<file path="config.mk">
export PLATFORM = asap7
export DESIGN_NAME = instruction_fetch
export DESIGN_NICKNAME = d
export VERILOG_FILES = /design/src/rtl/instruction_fetch.sv
export SDC_FILE = /design/constraint.sdc
export NUM_CORES = 1
export LEC_CHECK = 0
export BUFFER_PORTS_ARGS = -buffer_cell BUFx3_ASAP7_75t_R
export CORE_MARGIN = 1.5
export CORE_UTILIZATION = 54
export CORNER = BC
export CTS_CLUSTER_SIZE = 24
export DETAILED_ROUTE_END_ITERATION = 10
export PLACE_DENSITY = 0.86
export SLEW_MARGIN = 20
export SYNTH_ARGS = -nofsm -noshare
export SYNTH_HDL_FRONTEND = slang
export SYNTH_SLANG_ARGS = --single-unit
</file>
<file path="constraint.sdc">
# times in ps, capacitances in fF
create_clock -name clk -period 245 [get_ports clk]
set_clock_uncertainty 5 [all_clocks]
set_input_delay 36.75 -clock clk [delete_from_list [all_inputs] [get_ports clk]]
set_output_delay 36.75 -clock clk [all_outputs]
set_load 1 [all_outputs]
</file>
<file path="src/rtl/instruction_fetch.sv">
// Instruction fetch: PC generation, credit-limited imem requests, response FIFO
// and decode-side valid/ready output, with branch redirect that flushes stale work.
module instruction_fetch #(
  parameter logic [63:0] RESET_PC        = 64'h0,
  parameter int          FIFO_DEPTH      = 4,
  parameter int          MAX_OUTSTANDING = 2
) (
  input  logic        clk,
  input  logic        rst_n,
  output logic        imem_req_valid,
  input  logic        imem_req_ready,
  output logic [63:0] imem_req_addr,
  input  logic        imem_resp_valid,
  input  logic [31:0] imem_resp_data,
  output logic        if_valid,
  input  logic        if_ready,
  output logic [31:0] if_inst,
  output logic [63:0] if_pc,
  input  logic        branch_taken,
  input  logic [63:0] branch_target
);

  localparam int AW = (FIFO_DEPTH > 1) ? $clog2(FIFO_DEPTH) : 1;
  localparam int CW = $clog2(FIFO_DEPTH + 1);
  localparam int OW = $clog2(MAX_OUTSTANDING + 1);

  typedef enum logic [1:0] {ST_START, ST_FETCH, ST_FLUSH} state_t;

  state_t        state_q, state_d;
  logic [63:0]   pc_q, pc_d;
  logic [63:0]   resp_pc_q, resp_pc_d;
  logic [OW-1:0] outstanding_q, outstanding_d;
  logic [OW-1:0] drop_cnt_q, drop_cnt_d;
  logic [AW-1:0] wr_ptr_q, wr_ptr_d;
  logic [AW-1:0] rd_ptr_q, rd_ptr_d;
  logic [CW-1:0] count_q, count_d;
  logic [95:0]   fifo_mem [FIFO_DEPTH];

  logic          req_fire;
  logic          push;
  logic          pop;
  logic [63:0]   redirect_pc;

  always_comb begin
    redirect_pc    = branch_target & ~64'h3;
    if_valid       = (count_q != '0);
    {if_inst, if_pc} = if_valid ? fifo_mem[rd_ptr_q] : 96'h0;

    // Credit rule: never have more requests in flight than free FIFO slots.
    imem_req_valid = (state_q == ST_FETCH) && !branch_taken
                     && (32'(outstanding_q) < MAX_OUTSTANDING)
                     && (32'(outstanding_q) + 32'(count_q) < FIFO_DEPTH);
    imem_req_addr  = pc_q;
    req_fire       = imem_req_valid && imem_req_ready;
    push           = imem_resp_valid && (drop_cnt_q == '0) && !branch_taken;
    pop            = if_valid && if_ready && !branch_taken;

    state_d       = state_q;
    pc_d          = pc_q;
    resp_pc_d     = resp_pc_q;
    outstanding_d = outstanding_q;
    drop_cnt_d    = drop_cnt_q;
    wr_ptr_d      = wr_ptr_q;
    rd_ptr_d      = rd_ptr_q;
    count_d       = count_q;

    if (req_fire)
      pc_d = pc_q + 64'd4;
    if (req_fire && !imem_resp_valid)
      outstanding_d = outstanding_q + OW'(1);
    else if (!req_fire && imem_resp_valid)
      outstanding_d = outstanding_q - OW'(1);
    if (imem_resp_valid && (drop_cnt_q != '0))
      drop_cnt_d = drop_cnt_q - OW'(1);

    if (push) begin
      wr_ptr_d  = wr_ptr_q + AW'(1);
      resp_pc_d = resp_pc_q + 64'd4;
    end
    if (pop)
      rd_ptr_d = rd_ptr_q + AW'(1);
    case ({push, pop})
      2'b10:   count_d = count_q + CW'(1);
      2'b01:   count_d = count_q - CW'(1);
      default: count_d = count_q;
    endcase

    // Everything still in flight after this cycle's response becomes stale.
    if (branch_taken) begin
      pc_d       = redirect_pc;
      resp_pc_d  = redirect_pc;
      wr_ptr_d   = '0;
      rd_ptr_d   = '0;
      count_d    = '0;
      drop_cnt_d = outstanding_d;
    end

    case (state_q)
      ST_START: state_d = ST_FETCH;
      ST_FETCH: if (branch_taken && (outstanding_d != '0)) state_d = ST_FLUSH;
      ST_FLUSH: if (drop_cnt_d == '0) state_d = ST_FETCH;
      default:  state_d = ST_START;
    endcase
  end

  always_ff @(posedge clk or negedge rst_n) begin
    if (!rst_n) begin
      state_q       <= ST_START;
      pc_q          <= RESET_PC;
      resp_pc_q     <= RESET_PC;
      outstanding_q <= '0;
      drop_cnt_q    <= '0;
      wr_ptr_q      <= '0;
      rd_ptr_q      <= '0;
      count_q       <= '0;
    end else begin
      state_q       <= state_d;
      pc_q          <= pc_d;
      resp_pc_q     <= resp_pc_d;
      outstanding_q <= outstanding_d;
      drop_cnt_q    <= drop_cnt_d;
      wr_ptr_q      <= wr_ptr_d;
      rd_ptr_q      <= rd_ptr_d;
      count_q       <= count_d;
    end
  end

  always_ff @(posedge clk) begin
    if (push)
      fifo_mem[wr_ptr_q] <= {imem_resp_data, resp_pc_q};
  end

`ifndef SYNTHESIS
  a_no_overflow: assert property (@(posedge clk) disable iff (!rst_n)
    !(push && !pop && (count_q == CW'(FIFO_DEPTH))));
`endif

endmodule

</file>
==> metrics, run 1 <==
cell internal pwr 9.85 mW; switching pwr around 4.7 mW; area added between synthesis and finish 23.9%; post-synthesis register bit count ~500; share of cells above drive strength 1 46.2%; CP Data Required Time approximately 200 ps; transition time of the tightest slew-check pin around 94 ps; final wirelength 9.99 mm; effective utilization at floorplan ~55%; cell at the slowest stage of the critical path DFFASRHQNx1_ASAP7_75t_R; IR drop worst, VDD approximately 0.018 V; Comb power frac 48.6%; routability cong. roughly 0.56; category of the worst setup path launch point flip-flop; Core Area 693 um2; max-cap viol count 0; vias in the first global route about 27000; antenna-violating nets left 0; final-report setup violation count 194; number of search-and-repair iterations in the first detailed-routing pass 4; Antenna Cells 0; areal power density over the cells 31000 nW/um2; post-layout minimum cycle time 295 ps; clock input transition at the sequential cells of the worst setup and hold paths approximately 20 ps; number of vias per cell after detailed routing between 7 and 8; Placed Instance Area roughly 420 um2; clock tree buffer depth 3; routed wirelength normalized by instance count approximately 2.5 um; status complete, but fails checks; wire length of the first global-routing pass around 15 mm; Post-Syn Area per Cell about 0.13 um2; Clk Tree Root Cell BUFx8_ASAP7_75t_R; DIE WIDTH 29.5 um; fin worst setup slack -50.1 ps; Fill cells around 2900; sequential fraction of the synthesis area a little over two fifths; Die Ht ~29 um; async set-or-reset flop fraction in the synthesized netlist between 20% and 30%; worst slack at placement -32.6 ps; Post-Layout Inst Area between 400 and 500 um2; input/output buffers around 260; clock buffers created by TritonCTS 27; global-route usage over all layers approximately an eighth; Clock Power Share about 16%; highest cell delay on the worst timing path around 43 ps; worst-skew pair later-pin latency between 70 and 80 ps; Core Rows slightly below 100; global route total overflow 0; HPWL after DPL between 6 and 7 mm; data arrival time at the worst-slack endpoint between 200 and 300 ps; type of the worst min-delay path primary input to flip-flop; area of the die a little under 900 um2; cell mode on critical path BUFx3_ASAP7_75t_R; post-synthesis instance area 379 um2; pin count of the biggest net entering global routing 68; ratio of final minimum period to clock period 120%; final hold vios 0; total number of vias 30900; power share of the sequential group a little over a third; dominant synthesized flop cell DFFHQNx1_ASAP7_75t_R; CP Cell Sequence BUFx3 > BUFx6f > BUFx12f > NAND2x1 > OA211x2 > OA21x2 > BUFx3; switching power as a share of total power ~32%; CP max FO 20; Synth warnings 1; final routed DRC violation total 0; leakage power ~320 nW; max_slew headroom between 70% and 80%; boundary pin count between 200 and 300; crit path capture type output port; final-report max-slew violation count 0; number of H-tree branching levels 1; CP Class flip-flop to output port; number of instances in the synthesized netlist about 2900; count of clock tree sinks 513; CTS tree built; unrepaired setup endpoints after global routing yes; First DRT Iteration DRCs 803; final layout net count about 3800; violated checks setup timing; max frequency ~3400 MHz; Unique masters post-synth 39
-- final timing paths --
check | from | cells past startpoint | slack (ps) | to
max in group asynchronous | rst_n | 5 | 185 | resp_pc_q[10]
worst min register to register | fifo_mem[3][39] | 2 | 40 | fifo_mem[3][39]
min in group asynchronous | rst_n | 5 | 7 | resp_pc_q[25]
worst max-delay path | rd_ptr_q[0] | 7 | -50 | if_inst[19]
worst min-delay path | branch_target[2] | 5 | 2 | resp_pc_q[2]
worst max register to register | resp_pc_q[5] | 6 | -36 | resp_pc_q[63]
-- metal layers --
layer  wire, um  up-vias  GRT usage [%]  share of wire (%)
M4         1720      234           4.34                 17
M7            0        -              0                  0
M6            0        0              0                  0
M5          200        0           1.67                2.0
M3         4940     2789           27.3                 49
M1            -    11300              -                  -
M2         3140    16600           29.9                 31
-- power groups by stage --
stage / clock network, mW / logic, mW / registers (mW)
after global placement: 0 / 6.09 / 5.25
after floorplan: 0 / 4.60 / 5.22
final: 2.31 / 7.06 / 5.17
after global routing: 2.39 / 7.34 / 5.21
after CTS: 2.30 / 6.79 / 5.16
after detailed placement: 0 / 6.14 / 5.26
-- repair_timing --
item                                   CTS  global route
setup buffers                           21            38
endpoints found under the hold margin  299             0
hold buffers                           331             0
setup endpoints to repair              166           181
gates resized for setup                113            52
cloned                                  18             8
pin swaps                               71            58
-- cells in the mapped netlist, drive strengths merged, types with 10 or more instances --
library cell	n	area share, %
AND2	213	4.9
AO32	21	0.65
XNOR2	26	1.1
OAI21	19	0.59
AND3	25	0.58
OR3	66	1.5
DFFASRHQN	137	14
OR5	27	0.83
NOR2	93	2.1
INV	290	3.3
OR2	24	0.55
AO22	15	0.52
AO221	21	0.81
XOR2	22	0.93
OR4	78	2.1
AND4	10	0.27
OA21	250	6.7
BUF	260	5.1
AO21	244	5.6
OA211	198	6.1
NAND2	341	7.9
AOI21	114	3.5
DFFHQN	376	29
-- kinds of logic after synthesis --
kind of cell | count (synthesis) | share of synthesized area, %
compound gates | 902 | 25.4
simple gates | 892 | 21.4
buf+inv | 550 | 8.44
flops | 513 | 42.7
xor+xnor | 48 | 2.03
other cells | 2 | 0.0231
-- through the flow --
stage	utilization, %	TNS, ps	hold WS [ps]	power (mW)	std cells
after floorplan	-	-599	14.8	9.82	3046
after global placement	60.5	-502	39.9	11.3	3517
after detailed placement	60.5	-567	39.8	11.4	3517
after CTS	66.8	-4912	0.0236	14.3	3935
after global routing	67.7	-6389	-0.938	14.9	3977
final	67.7	-5646	1.58	14.5	3977
-- worst max-delay path, delay by kind of cell (launching register included) --
kind	cells	cell delay [ps]
AO/OA/AOI/OAI	2	36
buffers and inverters	4	69
flip-flops	1	43
AND/OR/NAND/NOR	1	14
-- layout by cell type (no fill, tap or decap), types with 22 or more instances in the layout --
master / count
AOI21x1_ASAP7_75t_R: 114
OA211x2_ASAP7_75t_R: 198
AND2x2_ASAP7_75t_R: 211
OR4x1_ASAP7_75t_R: 73
TIEHIx1_ASAP7_75t_R: 137
AO21x1_ASAP7_75t_R: 244
DFFHQNx1_ASAP7_75t_R: 376
BUFx2_ASAP7_75t_R: 335
XNOR2x2_ASAP7_75t_R: 26
OR3x1_ASAP7_75t_R: 61
OA21x2_ASAP7_75t_R: 250
NOR2x1_ASAP7_75t_R: 84
NAND2x1_ASAP7_75t_R: 336
XOR2x2_ASAP7_75t_R: 22
BUFx3_ASAP7_75t_R: 450
DFFASRHQNx1_ASAP7_75t_R: 137
OR5x1_ASAP7_75t_R: 27
BUFx6f_ASAP7_75t_R: 80
BUFx16f_ASAP7_75t_R: 24
OR2x2_ASAP7_75t_R: 23
INVx1_ASAP7_75t_R: 287
-- flip-flops by register name (all words and copies together) (netlist names) --
register,flops
count_q,3
resp_pc_q,62
imem_req_addr,62
state_q,2
outstanding_q,2
rd_ptr_q,2
drop_cnt_q,2
wr_ptr_q,2
fifo_mem,376
-- area by class of cell --
class	instances	area [um2]	area share [%]
multi-input cells	1843	187	39.9
flip-flops and latches	513	162	34.4
clock inverters	8	0.962	0.205
inverters	290	12.8	2.73
repair buffers	899	83.1	17.7
well taps	243	7.09	1.51
clock buffers	40	10.1	2.15
tie cells	141	6.17	1.31
Note: power is estimated with default switching activity, not from simulation.
==> inputs of run 2 (changes only) <==
CORE_MARGIN = not set   (was 1.5)
==> metrics, run 2 (same netlist as run 1, synthesis figures left out) <==
status complete, but fails checks; violated checks setup timing; worst r2r src resp_pc_q[11]; number of flip-flops in the largest register around 380; final-report max-slew violation count 0; clock tree buffer depth 3; input/output buffers 257; final-report setup violation count approximately 170; area of the multi-input gates ~190 um2; number of vias per cell after detailed routing 7.63; Finished Layout Cells 3884; leakage power between 300 and 400 nW; Fill cells between 3000 and 4000; final hold vios 0; Worst Hold Path EP imem_req_addr[24]; routed wire length on M4 between 1 and 1.5 mm; Die Ht ~28 um; post-layout minimum cycle time around 300 ps; max-cap viol count 0; effective utilization at floorplan a little over half; final layout net count between 3000 and 4000; CP max FO 33; worst-case register-to-register setup slack -38 ps; Core Rows 97; Power Total 14.2 mW; worst-skew pair later-pin latency 78 ps; clock buffers created by TritonCTS 27; antenna-violating nets left 0; First DRT Iteration DRCs between 600 and 700; fin worst setup slack -54.7 ps; final wirelength ~9.2 mm; max frequency ~3300 MHz; area added between synthesis and finish 21.0%; sum of M3 wire segment lengths after detailed routing 4.50 mm; most used cells in the layout excluding fill and tap cells 420 x BUFx3_ASAP7_75t_R, 376 x DFFHQNx1_ASAP7_75t_R, 335 x NAND2x1_ASAP7_75t_R; max_slew headroom a little over half; vias in the first global route roughly 26000; worst slack at placement -36.6 ps; wire length of the first global-routing pass 14.0 mm; most common cell after layout, fill and taps aside BUFx3_ASAP7_75t_R; share of cells above drive strength 1 between 40% and 50%; areal power density over the cells approximately 31000 nW/um2; CTS tree built; hold path cells 5; Clk Tree Root Cell BUFx8_ASAP7_75t_R; number of H-tree branching levels 1; data arrival time at the worst-slack endpoint roughly 260 ps; CP Class flip-flop to output port; number of search-and-repair iterations in the first detailed-routing pass 4; IR drop worst, VDD approximately 0.019 V; ratio of final minimum period to clock period 122%; crit path capture type output port; global-route usage over all layers a little over an eighth; boundary pin count 264; global route total overflow 0; R2R Path End resp_pc_q[63]; clock input transition at the sequential cells of the worst setup and hold paths just under 20 ps; count of clock tree sinks about 510; type of the worst min-delay path primary input to flip-flop; unrepaired setup endpoints after global routing yes; pin count of the biggest net entering global routing 93; routed wirelength normalized by instance count 2.37 um; CP Data Required Time 203 ps; FF/Latch Area 162 um2; routability cong. 0.567; HPWL after DPL about 6.0 mm; M2 WL 3.01 mm; category of the worst setup path launch point flip-flop; DIE WIDTH 28.5 um; final routed DRC violation total 0; area of the die around 810 um2; Reg with most FFs fifo_mem; hold path start branch_target[24]; Core Area ~690 um2; total number of vias about 30000; Antenna Cells 0; cells on worst reg2reg path 7; Cell Count Post-Placement approximately 3500; transition time of the tightest slew-check pin 153 ps
==> run 2: worst max path at each step <==
stage,start,end,slack [ps],cells after the start
floorplan,resp_pc_q[4],resp_pc_q[63],-37,8
global placement,resp_pc_q[11],resp_pc_q[63],-33,7
detailed placement,resp_pc_q[11],resp_pc_q[63],-37,7
CTS,rd_ptr_q[0],if_pc[51],-44,6
global route,rd_ptr_q[0],if_pc[34],-57,7
finish,rd_ptr_q[0],if_inst[16],-55,6
==> run 2: repair_timing <==
item | 4_1_cts | 5_1_grt
hold buffers | 314 | 3
endpoints found under the hold margin | 301 | 4
gates cloned | 1 | 2
endpoints found under the setup margin | 164 | 174
resized for setup | 45 | 29
setup buffers | 3 | 3
pin swaps | 43 | 38
==> run 2: where the power goes <==
group / switching (mW) / internal (mW)
registers: 0.567 / 4.60
logic: 2.83 / 3.76
clock network: 1.13 / 1.35
==> run 2: layout make-up <==
type	instances	share of cell area, %
Sequential cell	513	35.2
Clock inverter	6	0.102
Clock buffer	43	2.53
Tie cell	141	1.35
Timing Repair Buffer	806	15.6
Tap cell	243	1.55
Multi-Input combinational cell	1842	40.8
Inverter	290	2.78
==> run 2: per-stage QoR <==
step | hold slack, ps | TNS (ps) | util, % | instance area [um2]
2_1_floorplan | 14.8 | -599 | - | 386
3_3_place_gp | 40.0 | -564 | 60.5 | 419
3_5_place_dp | 39.9 | -701 | 60.5 | 419
4_1_cts | 0.0484 | -4616 | 66.0 | 456
5_1_grt | 0.627 | -6040 | 66.3 | 458
6_report | 1.70 | -5241 | 66.3 | 458
==> run 2: critical path, cell delays in order, from the launching register on <==
cell	delay (ps)
DFFASRHQNx1_ASAP7_75t_R	49
BUFx6f_ASAP7_75t_R	22
BUFx10_ASAP7_75t_R	25
NAND2x1_ASAP7_75t_R	18
OA211x2_ASAP7_75t_R	21
OA21x2_ASAP7_75t_R	15
BUFx3_ASAP7_75t_R	12
==> run 2: routing by layer <==
layer  part of all wire (%)  track usage [%]
M7                        0                0
M6                    0.022                0
M5                      2.1             1.85
M4                       16             3.84
M3                       49             27.5
M2                       33             31.1
==> inputs of run 3 (changes only) <==
ABC_AREA = 1   (was not set)
CORE_UTILIZATION = 55   (was 54)
PLACE_DENSITY = 0.87   (was 0.86)
==> metrics, run 3 <==
max_slew headroom approximately three fifths; Antenna Cells 0; Placed Instance Area roughly 420 um2; HPWL after DPL between 6 and 7 mm; post-synthesis register bit count 513; boundary pin count approximately 260; worst-skew pair later-pin latency 81 ps; type of the worst min-delay path primary input to flip-flop; biggest area consumer among synthesized cells DFFHQNx1_ASAP7_75t_R; Final Hold Slack slightly above 2 ps; final-report setup violation count approximately 110; biggest area contributors in the synthesized netlist DFFHQNx1_ASAP7_75t_R 29%, DFFASRHQNx1_ASAP7_75t_R 14%, AO21x1_ASAP7_75t_R 13%; share of cells above drive strength 1 36.3%; clock tree buffer depth 3; count leader, synth AO21x1_ASAP7_75t_R; unrepaired setup endpoints after global routing yes; number of H-tree branching levels 1; status complete, but fails checks; final wirelength between 9 and 10 mm; leakage power just under 300 nW; CP max FO 55; source of the critical timing path rd_ptr_q[0]; final-report max-slew violation count 0; areal power density over the cells ~31000 nW/um2; data arrival time at the worst-slack endpoint roughly 270 ps; pin count of the biggest net entering global routing 73; final layout net count 3751; async set-or-reset flop fraction in the synthesized netlist a little over a quarter; worst slack at placement 5.77 ps; most common cell after layout, fill and taps aside AO21x1_ASAP7_75t_R; area of the die between 800 and 900 um2; Post-Layout Inst Area 468 um2; Unique masters post-synth 41; CTS tree built; count of clock tree sinks a little over 500; dominant synthesized flop cell DFFHQNx1_ASAP7_75t_R; Power Total 14.6 mW; number of search-and-repair iterations in the first detailed-routing pass 4; Commonest cells post-synth 573 x AO21x1_ASAP7_75t_R, 386 x NAND2x1_ASAP7_75t_R, 376 x DFFHQNx1_ASAP7_75t_R; max-cap viol count 0; final routed DRC violation total 0; routability cong. between 0.5 and 0.6; ratio of final minimum period to clock period 126%; global route total overflow 0; Core Rows between 90 and 100; clock input transition at the sequential cells of the worst setup and hold paths 16 ps; number of vias per cell after detailed routing approximately 8; total number of vias ~30000; DIE WIDTH approximately 28 um; post-layout minimum cycle time 308 ps; Core Area between 600 and 700 um2; number of instances in the synthesized netlist slightly below 3000; Synth warnings 1; Reg with most FFs fifo_mem; hold path start branch_target[57]; First DRT Iteration DRCs approximately 720; clock buffers created by TritonCTS 27; area added between synthesis and finish 21.9%; input/output buffers approximately 260; routed wirelength normalized by instance count between 2 and 3 um; violated checks setup timing; number of flip-flops in the largest register 376; sequential fraction of the synthesis area 42.1%; fin worst setup slack -63.1 ps; share of the synthesized area in the top cell type 28.5%; wire length of the first global-routing pass between 10 and 15 mm; antenna-violating nets left 0; worst r2r src imem_req_addr[18]; CP Data Required Time just over 200 ps; crit path capture type output port; vias in the first global route ~27000; post-synthesis instance area roughly 380 um2; final hold vios 0; Die Ht 28.4 um; most used cells in the layout excluding fill and tap cells 573 x AO21x1_ASAP7_75t_R, 388 x BUFx3_ASAP7_75t_R, 377 x NAND2x1_ASAP7_75t_R; global-route usage over all layers between 10% and 20%; Fill cells 3007; IR drop worst, VDD 0.0151 V; CP Class flip-flop to output port; Clk Tree Root Cell BUFx8_ASAP7_75t_R; category of the worst setup path launch point flip-flop; transition time of the tightest slew-check pin 134 ps; Post-Syn Area per Cell around 0.13 um2; max frequency 3250 MHz; effective utilization at floorplan between 50% and 60%
-- run 3: cell type report --
cell class | count | area, um2 | share of cell area [%]
repair inverters | 3 | 0.525 | 0.112
flip-flops and latches | 513 | 162 | 34.5
inverters | 169 | 7.89 | 1.69
clock buffers | 38 | 9.52 | 2.03
well taps | 243 | 7.09 | 1.51
repair buffers | 765 | 72.8 | 15.6
clock inverters | 10 | 1.41 | 0.302
multi-input cells | 2029 | 201 | 43.0
tie cells | 141 | 6.17 | 1.32
-- run 3: path summary, 6_finish.rpt --
path	end	slack [ps]	cells after the start
min in group asynchronous	imem_req_addr[35]	9	5
worst max register to register	imem_req_addr[63]	-4	10
worst max-delay path	if_inst[8]	-63	6
worst min register to register	fifo_mem[2][63]	32	1
worst min-delay path	imem_req_addr[57]	2	6
max in group asynchronous	imem_req_addr[6]	176	5
-- run 3: routing by layer --
layer  vias up  wire length [um]  track usage [%]  part of all wire, %
M7           -                 0                0                    0
M6           0                 0                0                    0
M5           2               259             2.26                  2.6
M4         257              1470             3.25                   15
M3        2538              4950             28.6                   50
M2       16500              3180             32.0                   32
M1       11100                 -                -                    -
-- run 3: kinds of logic (layout without fill, tap and decap cells) --
logic type,count (synthesis),count (layout),synth area share [%]
AND/OR/NAND/NOR,818,818,19.8
flip-flops,513,513,42.1
buffers and inverters,366,985,5.85
other,2,141,0.0228
XOR/XNOR,66,66,2.79
AO/OA/AOI/OAI,1145,1145,29.4
-- run 3: what timing repair did --
action / in CTS / in global routing
gates cloned: 7 / 23
hold endpoints to repair: 291 / 2
pin swaps: 24 / 71
resized for setup: 50 / 70
hold buffers: 293 / 2
setup buffers: 6 / 33
setup endpoints to repair: 101 / 131
-- run 3: critical path, cell delays in order, from the launching register on --
cell,delay [ps]
DFFASRHQNx1_ASAP7_75t_R,44
BUFx6f_ASAP7_75t_R,19
BUFx10_ASAP7_75t_R,22
AO21x1_ASAP7_75t_R,31
AO21x1_ASAP7_75t_R,18
AOI21x1_ASAP7_75t_R,10
BUFx3_ASAP7_75t_R,16
-- run 3: power breakdown --
part           total, mW  switching [mW]  internal, mW
clock               2.26            1.15          1.11
sequential          5.55           0.791          4.76
combinational       6.78            3.08          3.71
-- run 3: metrics by stage --
stage / utilization (%) / TNS, ps / std cells
after floorplan: - / 0 / 3049
after global placement: 61.2 / 0 / 3499
after detailed placement: 61.2 / 0 / 3499
after CTS: 66.4 / -3725 / 3853
after global routing: 67.8 / -5307 / 3911
final: 67.8 / -4559 / 3911
